[config.mk]
export PLATFORM = ihp-sg13g2
export DESIGN_NAME = rgb_gray_pipe
export DESIGN_NICKNAME = d
export VERILOG_FILES = /design/src/rtl/rgb_gray_pipe.sv
export SDC_FILE = /design/constraint.sdc
export NUM_CORES = 1
export LEC_CHECK = 0
export ABC_AREA = 0
export BUFFER_PORTS_ARGS = -buffer_cell sg13g2_buf_2
export CORE_AREA = 22 22 229 232
export CTS_CLUSTER_DIAMETER = 80
export CTS_CLUSTER_SIZE = 4
export DETAILED_ROUTE_END_ITERATION = 12
export DIE_AREA = 0 0 251 254
export PLACE_DENSITY = 0.75
export SYNTH_ARGS = -nofsm -noshare
export SYNTH_HDL_FRONTEND = slang
export SYNTH_SLANG_ARGS = --single-unit
[constraint.sdc]
create_clock -name clk -period 2.7 [get_ports clk]
set_input_delay 0.405 -clock clk [delete_from_list [all_inputs] [get_ports clk]]
set_output_delay 0.405 -clock clk [all_outputs]
set_load 0.005 [all_outputs]
[src/rtl/rgb_gray_pipe.sv]
// -----------------------------------------------------------------------------
// rgb_gray_pipe
//
// Streaming RGB-to-gray converter. It accepts one RGB pixel per cycle on a
// valid/ready input and produces one gray pixel per accepted input through a
// two-stage pipeline. It counts pixels per frame, flags the last output pixel
// and pulses done when the frame's final output has been handed off.
//
// Optional build macro: GRAY_ROUND_EN
//   defined   : modes 00/01 add 128 before the >>8 (round half up)
//   undefined : modes 00/01 truncate
//   Modes 10/11 are identical in both builds.
//
// Ports:
//   clk        rising-edge clock
//   rst        synchronous active-high reset
//   start      one-cycle pulse that begins a frame (honoured only in IDLE)
//   mode[1:0]  00 luma, 01 average, 10 green, 11 max(R,G,B); latched on start
//   in_valid   input pixel valid
//   in_ready   block can accept a pixel this cycle
//   in_r/g/b   colour channels, DW bits each
//   out_valid  out_gray valid
//   out_ready  downstream accepts out_gray
//   out_gray   converted pixel, DW bits
//   out_last   high with the frame's final output pixel
//   busy       high while streaming a frame
//   done       one-cycle pulse after the final output handshake
//   pix_cnt    output pixels delivered in the current or last frame
// -----------------------------------------------------------------------------
module rgb_gray_pipe #(
    parameter int DW   = 8,
    parameter int ROWS = 1153,
    parameter int COLS = 2048,
    parameter int CW   = 22
) (
    input  logic          clk,
    input  logic          rst,
    input  logic          start,
    input  logic [1:0]    mode,
    input  logic          in_valid,
    output logic          in_ready,
    input  logic [DW-1:0] in_r,
    input  logic [DW-1:0] in_g,
    input  logic [DW-1:0] in_b,
    output logic          out_valid,
    input  logic          out_ready,
    output logic [DW-1:0] out_gray,
    output logic          out_last,
    output logic          busy,
    output logic          done,
    output logic [CW-1:0] pix_cnt
);

    localparam int PW = DW + 8;    // per-channel product width
    localparam int SW = DW + 10;   // weighted-sum width
    localparam logic [CW-1:0] N_PIX = CW'(ROWS * COLS);

    typedef enum logic [1:0] {
        IDLE = 2'd0,
        RUN  = 2'd1,
        DONE = 2'd2
    } state_t;

    state_t        state;
    logic [CW-1:0] in_cnt;
    logic [1:0]    mode_q;

    // Stage 1: per-channel products
    logic          v1;
    logic          last1;
    logic [PW-1:0] p_r, p_g, p_b;

    // Stage 2: weighted sum and last flag
    logic          v2;
    logic          last2;
    logic [SW-1:0] sum_q;

    logic          en;
    logic          accept;
    logic          out_hs;
    logic [DW-1:0] mx;
    logic [PW-1:0] p_r_d, p_g_d, p_b_d;
    logic [SW-1:0] round_add;
    logic [SW-1:0] sum_d;

    // Whole pipeline advances together; it only freezes while an output is
    // being offered and not taken.
    assign en     = !out_valid || out_ready;
    assign in_ready = (state == RUN) && en && (in_cnt < N_PIX);
    assign accept = in_valid && in_ready;
    assign out_hs = out_valid && out_ready;

    // Modes 10/11 are expressed as a single "product" of value*256 so every
    // mode shares the same sum and >>8 path and therefore the same latency.
    // NOTE: every variable written in always_comb gets a default first, so no
    // path leaves it unassigned and no latch is inferred.
    always_comb begin
        mx    = in_r;
        p_r_d = '0;
        p_g_d = '0;
        p_b_d = '0;
        if (in_g > mx) mx = in_g;
        if (in_b > mx) mx = in_b;
        unique case (mode_q)
            2'b00: begin
                p_r_d = PW'(in_r) * PW'(77);
                p_g_d = PW'(in_g) * PW'(150);
                p_b_d = PW'(in_b) * PW'(29);
            end
            2'b01: begin
                p_r_d = PW'(in_r) * PW'(85);
                p_g_d = PW'(in_g) * PW'(85);
                p_b_d = PW'(in_b) * PW'(86);
            end
            2'b10:   p_g_d = PW'(in_g) << 8;
            default: p_r_d = PW'(mx) << 8;
        endcase
    end

    // mode_q cannot change while pixels are in flight (a frame only ends once
    // the pipeline has drained), so it is safe to use it in stage 2 as well.
`ifdef GRAY_ROUND_EN
    assign round_add = mode_q[1] ? '0 : SW'(128);
`else
    assign round_add = '0;
`endif

    assign sum_d = SW'(p_r) + SW'(p_g) + SW'(p_b) + round_add;

    // The weights sum to 256, so sum>>8 never exceeds 2^DW-1; the bits above
    // and below the result window are simply dropped.
    assign out_gray  = sum_q[DW+7:8];
    assign out_valid = v2;
    assign out_last  = last2;
    assign busy      = (state == RUN);
    assign done      = (state == DONE);

    logic unused_sum_bits;
    assign unused_sum_bits = ^{sum_q[SW-1:DW+8], sum_q[7:0]};

    // NOTE: sequential state uses non-blocking assignments only, so every
    // register samples the pre-edge values of its inputs.
    always_ff @(posedge clk) begin
        if (rst) begin
            state  <= IDLE;
            in_cnt <= '0;
            pix_cnt <= '0;
            mode_q <= 2'b00;
            v1     <= 1'b0;
            v2     <= 1'b0;
            last1  <= 1'b0;
            last2  <= 1'b0;
            // NOTE: the data registers are only a few flops, so they are
            // reset too; that keeps out_gray at 0 out of reset.
            p_r    <= '0;
            p_g    <= '0;
            p_b    <= '0;
            sum_q  <= '0;
        end else begin
            if (en) begin
                v1    <= accept;
                last1 <= accept && (in_cnt == N_PIX - CW'(1));
                if (accept) begin
                    p_r <= p_r_d;
                    p_g <= p_g_d;
                    p_b <= p_b_d;
                end
                v2    <= v1;
                last2 <= v1 && last1;
                if (v1) sum_q <= sum_d;
            end

            if (accept) in_cnt  <= in_cnt + CW'(1);
            if (out_hs) pix_cnt <= pix_cnt + CW'(1);

            unique case (state)
                IDLE: begin
                    if (start) begin
                        state   <= RUN;
                        in_cnt  <= '0;
                        pix_cnt <= '0;
                        mode_q  <= mode;
                    end
                end
                RUN: begin
                    if (out_hs && out_last) state <= DONE;
                end
                default: state <= IDLE;   // DONE lasts exactly one cycle
            endcase
        end
    end

endmodule

Word level (Yosys, flattened, before mapping). Cells that the tools add are included.

Equality and inequality tests: 7. Reductions and logical operators: 15. $mul: 6. $lt $le $gt $ge: 3. Multiplexer cells: 14. Add/sub/neg operators: 4.

Operators by type and width (number): $mux 22 (6); $pmux 16 s3 (2); $mul 8x7->15 const B (4); $add 22x1->22 const B (2); $add 16x16->16 (2); $pmux 15 s2 (1); $eq 22x22->1 const B (1); $lt 22x22->1 const B (1); $gt 8x8->1 (2); $mux 8 (2); $mul 8x6->14 const B (1); $mul 8x5->13 const B (1); $reduce_and 2->1 (4); $logic_and 1x1->1 (7); $eq 2x1->1 const B (2); $eq 2x2->1 const B (2); $logic_not 2->1 (2); $mux 2 (2); $pmux 2 s2 (1); $ne 2x1->1 const B (1); $ne 2x2->1 const B (1); $logic_not 1->1 (1); $logic_or 1x1->1 (1).

Input port bits: 31. Logic and storage cells: 61. Register bits after elaboration: 116.

Logic depth before layout (Yosys ltp). Gate-level depths: netlist of run 1.

Depth in word-level cells: 8. Mapped depth: 22. Mapped depth without buffers: 15.

Worst setup path after synthesis of run 1. OpenSTA, ideal clock, no wires.

Path kind: input port to flip-flop. Start point: input port in_r[5]. End point: register p_r[13]. Library setup time: 0.124 ns. Path slack: 0.131 ns. Stages: 19. Arrival time: 2.446 ns. Required time: 2.576 ns. Cells stage by stage: buf_4 > xnor2_1 > buf_2 > mux2_1 > a22oi_1 > buf_2 > a21oi_1 > o21ai_1 > a21oi_1 > nor4_1 > a21o_1 > a21o_1 > buf_2 > a21o_1 > nand3_1 > a221oi_1 > mux2_1 > a21oi_1 > a21oi_1.

Word-level cells in the longest chain between the ends: 5.

Ends and longest elaborated chain: start, declared (line 42) `input logic [DW-1:0] in_r,`; $gt 8x8->1 (line 102) `if (in_g > mx) mx = in_g;`; $mux 8 (line 102); $gt 8x8->1 (line 103) `if (in_b > mx) mx = in_b;`; $mux 8 (line 103); $pmux 16 s3 * (line 104) `unique case (mode_q)`; end signal, assigned (line 164) `p_r <= p_r_d;`; end, declared (line 71) `logic [PW-1:0] p_r, p_g, p_b;`.

Every way passes the cells marked *; elsewhere a longest branch is shown, timed or not. A chain may end at the register's enable or synchronous reset.

Final worst setup path of run 1.
Start point: register p_r[0]. End point: register sum_q[14].

Word-level cells in the longest chain between the ends: 2.

Ends and longest elaborated chain: $add 16x16->16 (2 in series) (line 128) `assign sum_d = SW'(p_r) + SW'(p_g) + SW'(p_b) + round_add;`; end signal, assigned (line 170) `if (v1) sum_q <= sum_d;`; end, declared (line 76) `logic [SW-1:0] sum_q;`.

No other way between the ends.

==> results of run 1 <==
## sequential cells by signal, summed over array words and instances, names as in the netlist
register / cells
sum_q: 8
out_valid: 1
p_r: 16
last1: 1
state: 2
out_last: 1
mode_q: 2
p_g: 16
in_cnt: 22
p_b: 15
pix_cnt: 22
v1: 1
## worst max-delay path, cell delays in order (launching register included)
cell and delay, ns:
dfrbpq_1 0.19, o21ai_1 0.13, nand3_1 0.08, nand4_1 0.13, a221oi_1 0.16, a22oi_1 0.14
o21ai_1 0.22, a21o_1 0.16, nand3b_1 0.11, a221oi_1 0.22, nand3_1 0.21, a221oi_1 0.26
buf_2 0.15, a21oi_1 0.09, nor3_2 0.10, a21oi_1 0.11, nor3_2 0.10
## where the power goes
group	switching, mW	total (mW)	internal (mW)
Sequential	0.0434	2.25	2.21
Clock	0.471	1.36	0.892
Combinational	1.12	1.87	0.743
Total	1.64	5.48	3.84
## cell usage in the layout, fill, tap and decap left out, drive strengths merged, types with 30 or more instances in the layout
cell type and count:
buf 434, nor2 278, o21ai 220, a21oi 218
nand2 204, xnor2 179, tiehi 107, dfrbpq 107
nand3 79, a22oi 77, inv 73, xor2 71
nor3 59, a221oi 43, a21o 42, nand2b 41
and2 37, nor2b 30, or2 30
## logic make-up (layout without fill, tap and decap cells)
group                  Yosys count  after routing  share of synthesized area (%)
other                            1            107                         0.0291
flip-flops                     107            107                           21.0
buffers and inverters          338            507                           10.8
AO/OA/AOI/OAI                  600            600                           24.0
multiplexers                    21             21                           1.53
XOR/XNOR                       250            250                           14.5
AND/OR/NAND/NOR                835            835                           28.1
## cell type report
| class | count | area (um^2) | area share [%] |
|---|---|---|---|
| Clock inverter | 5 | 27.2 | 0.0991 |
| Inverter | 68 | 383 | 1.39 |
| Tie cell | 107 | 777 | 2.83 |
| Sequential cell | 107 | 5250 | 19.1 |
| Multi-Input combinational cell | 1706 | 17100 | 62.1 |
| Timing Repair Buffer | 417 | 3230 | 11.8 |
| Clock buffer | 17 | 749 | 2.73 |
## layer usage
metal | vias to the layer above | global-route usage (%) | share of wire (%)
Metal4 | 13 | 0.238 | 5.7
Metal5 | - | 0 | 0.20
Metal2 | 6960 | 28.9 | 50
Metal3 | 565 | 18.2 | 44
Metal1 | 7777 | - | -
## what timing repair did
action                     CTS  global route
resized for setup            0            13
setup endpoints to repair    1            12
pin swaps                    1            19
setup buffers                1            10
## final timing paths
path,to,cells past startpoint
min,mode_q[0],2
max,sum_q[14],16
max reg2reg,sum_q[14],16
min reg2reg,sum_q[13],2
## stage by stage
step | std cells | hold slack (ns) | TNS (ns) | util, % | instance area, um^2
floorplan | 2258 | 0.274 | 0 | - | 25700
global placement | 2394 | 0.274 | -0.104 | 61.7 | 26600
detailed placement | 2394 | 0.287 | -0.556 | 61.7 | 26600
CTS | 2417 | 0.264 | 0 | 63.6 | 27300
global route | 2427 | 0.266 | -0.537 | 63.9 | 27500
finish | 2427 | 0.269 | -0.00723 | 63.9 | 27500
==> insert_results.sql, run 1 <==
INSERT INTO impl_metrics (metric_group, metric, value, unit) VALUES
('status', 'run_status', 'finished with violations', ''),
('status', 'failed_checks', 'fanout limit, setup timing', ''),
('setup_path', 'critPathCaptureType', 'flop', ''),
('clocking', 'cts.hold.buffers_added', '0', ''),
('routing', 'route.vias.total', '15300', ''),
('yosys', 'synth_top_cell_area_share', '21.0', '%'),
('sta', 'report.final.slew_viol_count', '0', ''),
('routing', 'firstDrtPassIters', '5', ''),
('final_layout', 'nets', '2455', ''),
('sta', 'final_min_period', '2.71', 'ns'),
('place', 'place_ws', '-0.0786', 'ns'),
('final_layout', 'syn_to_final_growth', '10.1', '%'),
('yosys', 'netlist_area_pre_place', '0.0250', 'mm^2'),
('routing', 'wl_metal2', '28500', 'um'),
('global_routing', 'gr-total-overflow', '0', ''),
('routing', 'drcViolationCount', '0', ''),
('clocking', 'worstSkewPairLatency', '0.29', 'ns'),
('pwr', 'p_leak', '1090', 'nW'),
('sta', 'period_share', '100', '%'),
('job', 'max_cap_viol_count', '0', ''),
('yosys', 'synthesis.yosys.warnings', '1', ''),
('floorplanning', 'core_area', '0.0430', 'mm^2'),
('sta', 'slew_limit_headroom', '84.9', '%'),
('clocking', 'cts_made_buffers', '17', ''),
('floorplanning', 'placementRows', '55', ''),
('yosys', 'yosys.cell_types.count', '38', ''),
('global_routing', 'grt_start_max_net_pins', '17', ''),
('yosys', 'synth.most_common_cell', 'nor2_1', ''),
('sta', 'finalWorstSetupSlack', '-0.00723', 'ns'),
('setup_path', 'crit-reg2reg-launch', 'p_r[0]', ''),
('clocking', 'number_of_clock_sinks', '107', ''),
('pwr', 'ir_drop', '0.00371', 'V'),
('yosys', 'synth.top_cells.by_count', '274 x nor2_1, 220 x o21ai_1, 216 x a21oi_1', ''),
('setup_path', 'crit_required', '2.87', 'ns'),
('routing', 'route.metal4.wl', '3220', 'um'),
('clocking', 'clkSlewWorstSetupHoldPaths', '0.03', 'ns'),
('yosys', 'seq_area_frac_synth', '21.0', '%'),
('clocking', 'cts_htree_levels', '4', ''),
('yosys', 'ys_top_cells_by_area', 'dfrbpq_1 21%, xnor2_1 10%, o21ai_1 8.0%', ''),
('global_routing', 'via_count_of_the_first_global_routing_pass', '14700', ''),
('floorplanning', 'die_h', '254', 'um'),
('sta', 'drv_fanout', '1', ''),
('routing', 'via_per_inst', '6.31', ''),
('final_layout', 'fillerInstances', '2383', ''),
('clocking', 'tritoncts', 'built', ''),
('final_layout', 'fraction_of_final_layout_cells_sized_beyond_drive_strength_1', '5.77', '%'),
('floorplanning', 'die_area', '0.0638', 'mm^2'),
('sta', 'worstMarginPinSlew', '0.378', 'ns'),
('floorplanning', 'initial_core_util', '58.0', '%'),
('setup_path', 'worst_ep_arrival_time', '2.88', 'ns'),
('sta', 'finalClockSkew', '0.00433', 'ns'),
('pwr', 'power_density', '200', 'mW/mm^2'),
('final_layout', 'n_antenna_cell', '0', ''),
('sta', 'setup_violations', '1', ''),
('yosys', 'most_used_dff_post_synth', 'dfrbpq_1', ''),
('setup_path', 'worstSetupStartpointType', 'flop', ''),
('routing', 'number_of_violations_reported_at_the_end_of_detailed_routing_iteration_0', '1006', ''),
('sta', 'grt_setup_unrepaired', 'yes', ''),
('routing', 'postRouteWirelength', '56500', 'um'),
('sta', 'final-hold-violation-count', '0', ''),
('clocking', 'ctsRootBufferMaster', 'buf_8', ''),
('place', 'gp_routability_congestion', '0.516', ''),
('global_routing', 'grt.total_usage', '11.6', '%'),
('global_routing', 'antenna_violations_before_repair', '0', ''),
('yosys', 'synth_area_leader_cell', 'dfrbpq_1', ''),
('place', 'dpl.hpwl', '45800', 'um'),
('min_path', 'hp-start', 'rst', ''),
('place', 'port_buffers', '65', ''),
('yosys', 'synth-seq-cells', '107', ''),
('sta', 'max_freq', '369', 'MHz'),
('yosys', 'post_synth.cell_area_avg', '11.6', 'um^2');
Power figures use the tool's default switching activity.
==> inputs of run 2 (changes only) <==
Settings changed: BUFFER_PORTS_ARGS -buffer_cell sg13g2_buf_2 to -buffer_cell sg13g2_buf_4.
==> run 2 against run 1 <==
The run still ends with fanout limit, setup timing unresolved. Register-to-register slack lost 0.04 ns. Clock-buffer cell count is the same. Via count up 1.4%. Combinational power about the same. Utilization is 0.91 points higher. Design area is 1.4% higher.
==> insert_results.sql, run 2 (same netlist as run 1, synthesis figures left out) <==
INSERT INTO impl_metrics (metric_group, metric, value, unit) VALUES
('status', 'run_status', 'finished with violations', ''),
('status', 'failed_checks', 'fanout limit, setup timing', ''),
('clocking', 'cts_made_buffers', '17', ''),
('sta', 'slew_limit_headroom', '81.2', '%'),
('floorplanning', 'io-pin-count', '66', ''),
('final_layout', 'nets', '2459', ''),
('sta', 'max_freq', '365', 'MHz'),
('sta', 'finalClockSkew', '0.00405', 'ns'),
('sta', 'report.final.slew_viol_count', '0', ''),
('pwr', 'power_density', '198', 'mW/mm^2'),
('final_layout', 'fin_util', '64.8', '%'),
('global_routing', 'grt_first_pass_wirelength', '90300', 'um'),
('setup_path', 'crit_required', '2.88', 'ns'),
('routing', 'postRouteWirelength', '56900', 'um'),
('floorplanning', 'core_area', '0.0430', 'mm^2'),
('final_layout', 'most-common-layout-cells', '324 x buf_1, 274 x nor2_1, 220 x o21ai_1, 216 x a21oi_1, 199 x nand2_1', ''),
('routing', 'via_per_inst', '6.39', ''),
('floorplanning', 'initial_core_util', '58.0', '%'),
('setup_path', 'criticalPathCategory', 'flop to flop', ''),
('sta', 'finalWorstSetupSlack', '-0.0430', 'ns'),
('final_layout', 'syn_to_final_growth', '11.6', '%'),
('floorplanning', 'placementRows', '55', ''),
('job', 'max_cap_viol_count', '0', ''),
('clocking', 'ctsRootBufferMaster', 'buf_8', ''),
('setup_path', 'worst-path-max-fanout', '5', ''),
('sta', 'totalNegativeSetupSlack', '-0.0730', 'ns'),
('global_routing', 'gr-total-overflow', '0', ''),
('floorplanning', 'die_area', '0.0638', 'mm^2'),
('clocking', 'worstSkewPairLatency', '0.29', 'ns'),
('min_path', 'hp-start', 'rst', ''),
('sta', 'hold-worst-slack', '0.277', 'ns'),
('floorplanning', 'tap-cell-count', '0', ''),
('sta', 'worstMarginPinSlew', '0.472', 'ns'),
('final_layout', 'layoutNonFillerInstCount', '2431', ''),
('min_path', 'timing.hold.worst_path_depth', '2', ''),
('sta', 'grt_setup_unrepaired', 'yes', ''),
('setup_path', 'crit-reg2reg-launch', 'p_b[0]', ''),
('clocking', 'cts_htree_levels', '4', ''),
('pwr', 'ir_drop', '0.00915', 'V'),
('global_routing', 'grt_start_max_net_pins', '17', ''),
('floorplanning', 'floorplan.die.width', '251', 'um'),
('sta', 'period_share', '102', '%'),
('global_routing', 'gr-usage-metal2', '29.3', '%'),
('setup_path', 'worst_ep_arrival_time', '2.92', 'ns'),
('sta', 'final-hold-violation-count', '0', ''),
('clocking', 'cts.hold.buffers_added', '0', ''),
('setup_path', 'critical_path.startpoint', 'p_b[0]', ''),
('final_layout', 'layout_top_registers', 'in_cnt (22), pix_cnt (22)', ''),
('routing', 'postRouteAntennaNets', '0', ''),
('final_layout', 'n_antenna_cell', '0', ''),
('final_layout', 'most_frequent_standard_cell_in_the_layout_excluding_fill_and_tap_cells', 'buf_1', ''),
('clocking', 'number_of_clock_sinks', '107', ''),
('clocking', 'cts.path.max_buffers', '2', ''),
('routing', 'drcViolationCount', '0', ''),
('routing', 'routedWlPerCell', '23.4', 'um'),
('global_routing', 'via_count_of_the_first_global_routing_pass', '14500', ''),
('setup_path', 'rr_worst_depth', '16', ''),
('setup_path', 'critPathCaptureType', 'flop', ''),
('routing', 'route.vias.total', '15500', ''),
('setup_path', 'rrSetupSlack', '-0.04', 'ns'),
('global_routing', 'grt.total_usage', '11.5', '%'),
('global_routing', 'metal3_usage', '17.7', '%'),
('place', 'gp_routability_congestion', '0.518', ''),
('floorplanning', 'die_h', '254', 'um'),
('min_path', 'timing.hold.worst.class', 'input pin to flop', ''),
('global_routing', 'grt_use_metal4', '0.320', '%'),
('place', 'dpl.hpwl', '46000', 'um'),
('routing', 'firstDrtPassIters', '5', ''),
('pwr', 'p_leak', '1070', 'nW'),
('clocking', 'tritoncts', 'built', ''),
('sta', 'drv_fanout', '1', ''),
('place', 'place.detailed.instances', '2396', ''),
('setup_path', 'worstSetupStartpointType', 'flop', ''),
('clocking', 'clkSlewWorstSetupHoldPaths', '0.03', 'ns'),
('global_routing', 'gr-max-usage-layer', 'Metal2', ''),
('global_routing', 'antenna_violations_before_repair', '0', ''),
('routing', 'number_of_violations_reported_at_the_end_of_detailed_routing_iteration_0', '952', ''),
('place', 'port_buffers', '65', ''),
('final_layout', 'fraction_of_final_layout_cells_sized_beyond_drive_strength_1', '5.96', '%'),
('sta', 'setup_violations', '2', ''),
('sta', 'final_min_period', '2.74', 'ns');
-- run 2: routing by layer --
| metal | wire length (um) | vias up |
|---|---|---|
| Metal1 | - | 7784 |
| Metal3 | 24400 | 690 |
| Metal2 | 28600 | 7040 |
| Metal4 | 3830 | 8 |
| Metal5 | 61 | - |
-- run 2: timing repair --
| item | 4_1_cts | 5_1_grt |
|---|---|---|
| cloned | 0 | 0 |
| gates resized for setup | 0 | 15 |
| setup endpoints to repair | 2 | 14 |
| setup buffers | 1 | 13 |
| pin swaps | 1 | 25 |
-- run 2: final cells by class --
cell class / count / area [um^2]
Multi-Input combinational cell: 1706 / 17100
Fill cell: 2378 / 15200
Sequential cell: 107 / 5250
Timing Repair Buffer: 421 / 3600
Tie cell: 107 / 777
Clock buffer: 17 / 749
Inverter: 68 / 383
Clock inverter: 5 / 27.2
-- run 2: stage by stage --
stage | instance area [um^2] | setup WS [ns] | power (mW)
5_1_grt | 27900 | -0.250 | 5.77
4_1_cts | 27700 | 0.0241 | 5.48
3_3_place_gp | 26900 | -0.139 | 4.07
2_1_floorplan | 25700 | 0.131 | 3.65
6_report | 27900 | -0.0430 | 5.50
3_5_place_dp | 26900 | -0.135 | 4.10
-- run 2: worst paths after layout --
kind / to
worst max-delay path: sum_q[14]
worst min-delay path: mode_q[1]
worst max register to register: sum_q[14]
worst min register to register: sum_q[11]
-- run 2: critical path, cell delays in order (launching register included) --
cell	delay, ns
dfrbpq_2	0.20
o21ai_1	0.14
nand3_1	0.08
nand4_1	0.12
a221oi_1	0.16
a22oi_1	0.11
o21ai_1	0.23
a21o_1	0.17
nand3b_1	0.15
a221oi_1	0.24
nand3_1	0.21
a221oi_1	0.20
buf_2	0.14
a21oi_2	0.07
nor4_2	0.17
and4_1	0.19
nor3_2	0.04
-- run 2: power breakdown --
| part | internal (mW) | switching, mW |
|---|---|---|
| Combinational | 0.756 | 1.12 |
| Clock | 0.892 | 0.479 |
| Sequential | 2.21 | 0.0449 |
| Total | 3.86 | 1.64 |
==> inputs of run 3 (changes only) <==
Settings changed: SKIP_LAST_GASP set to 1.
==> run 3 against run 2 <==
The flow still finishes with violations (fanout limit, setup timing). Die area unchanged. Largest cell class unchanged. Highest routed layer unchanged. Clock power about the same. Final cell count unchanged. Sequential share of layout area about the same. Global-route usage unchanged.
==> insert_results.sql, run 3 (same netlist as run 1, synthesis figures left out) <==
INSERT INTO impl_metrics (metric_group, metric, value, unit) VALUES
('sta', 'worstMarginPinSlew', '0.480', 'ns'),
('job', 'max_cap_viol_count', '0', ''),
('floorplanning', 'io-pin-count', '66', ''),
('final_layout', 'nets', '2459', ''),
('pwr', 'power_density', '198', 'mW/mm^2'),
('min_path', 'timing.hold.worst.class', 'input pin to flop', ''),
('place', 'dpl.hpwl', '46000', 'um'),
('clocking', 'cts.path.max_buffers', '2', ''),
('place', 'port_buffers', '65', ''),
('final_layout', 'syn_to_final_growth', '11.6', '%'),
('clocking', 'cts_made_buffers', '17', ''),
('sta', 'setup_violations', '2', ''),
('routing', 'routedWlPerCell', '23.4', 'um'),
('global_routing', 'antenna_violations_before_repair', '0', ''),
('sta', 'drv_fanout', '1', ''),
('floorplanning', 'core_area', '0.0430', 'mm^2'),
('routing', 'dr_wl_metal3', '24400', 'um'),
('sta', 'slew_limit_headroom', '80.9', '%'),
('sta', 'report.final.slew_viol_count', '0', ''),
('routing', 'route.metal4.wl', '3860', 'um'),
('setup_path', 'critical_path.startpoint', 'p_b[0]', ''),
('floorplanning', 'tap-cell-count', '0', ''),
('sta', 'max_freq', '361', 'MHz'),
('floorplanning', 'placementRows', '55', ''),
('routing', 'number_of_violations_reported_at_the_end_of_detailed_routing_iteration_0', '1020', ''),
('routing', 'wl_metal2', '28500', 'um'),
('sta', 'finalClockSkew', '0.00445', 'ns'),
('status', 'run_status', 'finished with violations', ''),
('clocking', 'clkSlewWorstSetupHoldPaths', '0.03', 'ns'),
('sta', 'final-hold-violation-count', '0', ''),
('routing', 'route.vias.total', '15500', ''),
('sta', 'grt_setup_unrepaired', 'yes', ''),
('clocking', 'cts_htree_levels', '4', ''),
('global_routing', 'grt_start_max_net_pins', '17', ''),
('clocking', 'number_of_clock_sinks', '107', ''),
('setup_path', 'criticalPathCategory', 'flop to flop', ''),
('floorplanning', 'die_h', '254', 'um'),
('global_routing', 'via_count_of_the_first_global_routing_pass', '14500', ''),
('status', 'failed_checks', 'fanout limit, setup timing', ''),
('pwr', 'ir_drop', '0.00916', 'V'),
('clocking', 'ctsRootBufferMaster', 'buf_8', ''),
('setup_path', 'worstSetupStartpointType', 'flop', ''),
('final_layout', 'n_antenna_cell', '0', ''),
('routing', 'via_per_inst', '6.37', ''),
('final_layout', 'layout_top_registers', 'in_cnt (22), pix_cnt (22)', ''),
('setup_path', 'crit-reg2reg-launch', 'p_b[0]', ''),
('sta', 'finalWorstSetupSlack', '-0.0664', 'ns'),
('setup_path', 'critPathCaptureType', 'flop', ''),
('sta', 'hold-worst-slack', '0.276', 'ns'),
('floorplanning', 'die_area', '0.0638', 'mm^2'),
('routing', 'postRouteAntennaNets', '0', ''),
('setup_path', 'worst-path-max-fanout', '5', ''),
('sta', 'final_min_period', '2.77', 'ns'),
('clocking', 'worstSkewPairLatency', '0.29', 'ns'),
('pwr', 'report.power.total', '5.50', 'mW'),
('routing', 'firstDrtPassIters', '5', ''),
('global_routing', 'grt.total_usage', '11.5', '%'),
('floorplanning', 'initial_core_util', '58.0', '%'),
('setup_path', 'crit_required', '2.88', 'ns'),
('sta', 'period_share', '102', '%'),
('floorplanning', 'floorplan.die.width', '251', 'um'),
('final_layout', 'most-common-layout-cells', '325 x buf_1, 274 x nor2_1, 220 x o21ai_1, 216 x a21oi_1, 199 x nand2_1', ''),
('routing', 'postRouteWirelength', '56800', 'um'),
('global_routing', 'gr-total-overflow', '0', ''),
('min_path', 'hp-start', 'rst', ''),
('routing', 'drcViolationCount', '0', ''),
('setup_path', 'worst_ep_arrival_time', '2.94', 'ns'),
('pwr', 'p_leak', '1070', 'nW'),
('place', 'gp_routability_congestion', '0.518', ''),
('clocking', 'tritoncts', 'built', ''),
('final_layout', 'fraction_of_final_layout_cells_sized_beyond_drive_strength_1', '5.92', '%'),
('final_layout', 'most_frequent_standard_cell_in_the_layout_excluding_fill_and_tap_cells', 'buf_1', ''),
('global_routing', 'grt_first_pass_wirelength', '90300', 'um');
run 3: cell types whose count changed in the layout (fill, tap and decap cells not counted):
cell and change:
buf_2 -1, buf_1 +1
run 3: critical path: stages (launching register included):
cell      delay, ns
dfrbpq_2       0.20
o21ai_1        0.14
nand3_1        0.08
nand4_1        0.13
a221oi_1       0.17
a22oi_1        0.12
o21ai_1        0.23
a21o_1         0.17
nand3b_1       0.15
a221oi_1       0.24
nand3_1        0.22
a221oi_1       0.18
buf_1          0.15
a21oi_2        0.08
nor4_2         0.17
and4_1         0.19
nor3_2         0.04
run 3: final timing paths:
| kind | slack [ns] | endpoint | depth (start not counted) |
|---|---|---|---|
| worst max-delay path | -0.07 | sum_q[14] | 16 |
| worst max register to register | -0.07 | sum_q[14] | 16 |
| worst min-delay path | 0.28 | mode_q[1] | 2 |
| worst min register to register | 0.30 | sum_q[11] | 2 |
run 3: final cells by class:
cell class	instances	area [um^2]
Clock buffer	17	749
Multi-Input combinational cell	1706	17100
Timing Repair Buffer	421	3600
Clock inverter	5	27.2
Sequential cell	107	5250
Tie cell	107	777
Fill cell	2377	15200
Inverter	68	383
run 3: through the flow:
stage,worst slack (ns),area (um^2),TNS (ns),util (%),std cells
global placement,-0.139,26900,-0.263,62.6,2396
finish,-0.0664,27900,-0.0989,64.8,2431
global route,-0.247,27900,-0.766,64.8,2431
floorplan,0.131,25700,0,-,2258
CTS,0.0241,27700,0,64.4,2419
detailed placement,-0.135,26900,-0.446,62.6,2396
run 3: power by group:
part	internal [mW]	total, mW	switching, mW
Sequential	2.21	2.25	0.0445
Clock	0.892	1.37	0.479
Combinational	0.756	1.88	1.12
Total	3.86	5.50	1.64
run 3: repair_timing:
item,4_1_cts,5_1_grt
endpoints found under the setup margin,2,14
hold buffers,0,0
pin swaps,1,25
gates resized for setup,0,14
setup buffers,1,13
gates cloned,0,0
run 3: metal layers:
layer	global-route usage, %	up-vias	part of all wire, %
Metal5	0	-	0.12
Metal4	0.320	10	6.8
Metal3	17.7	699	43
Metal2	29.3	6991	50
Metal1	-	7787	-
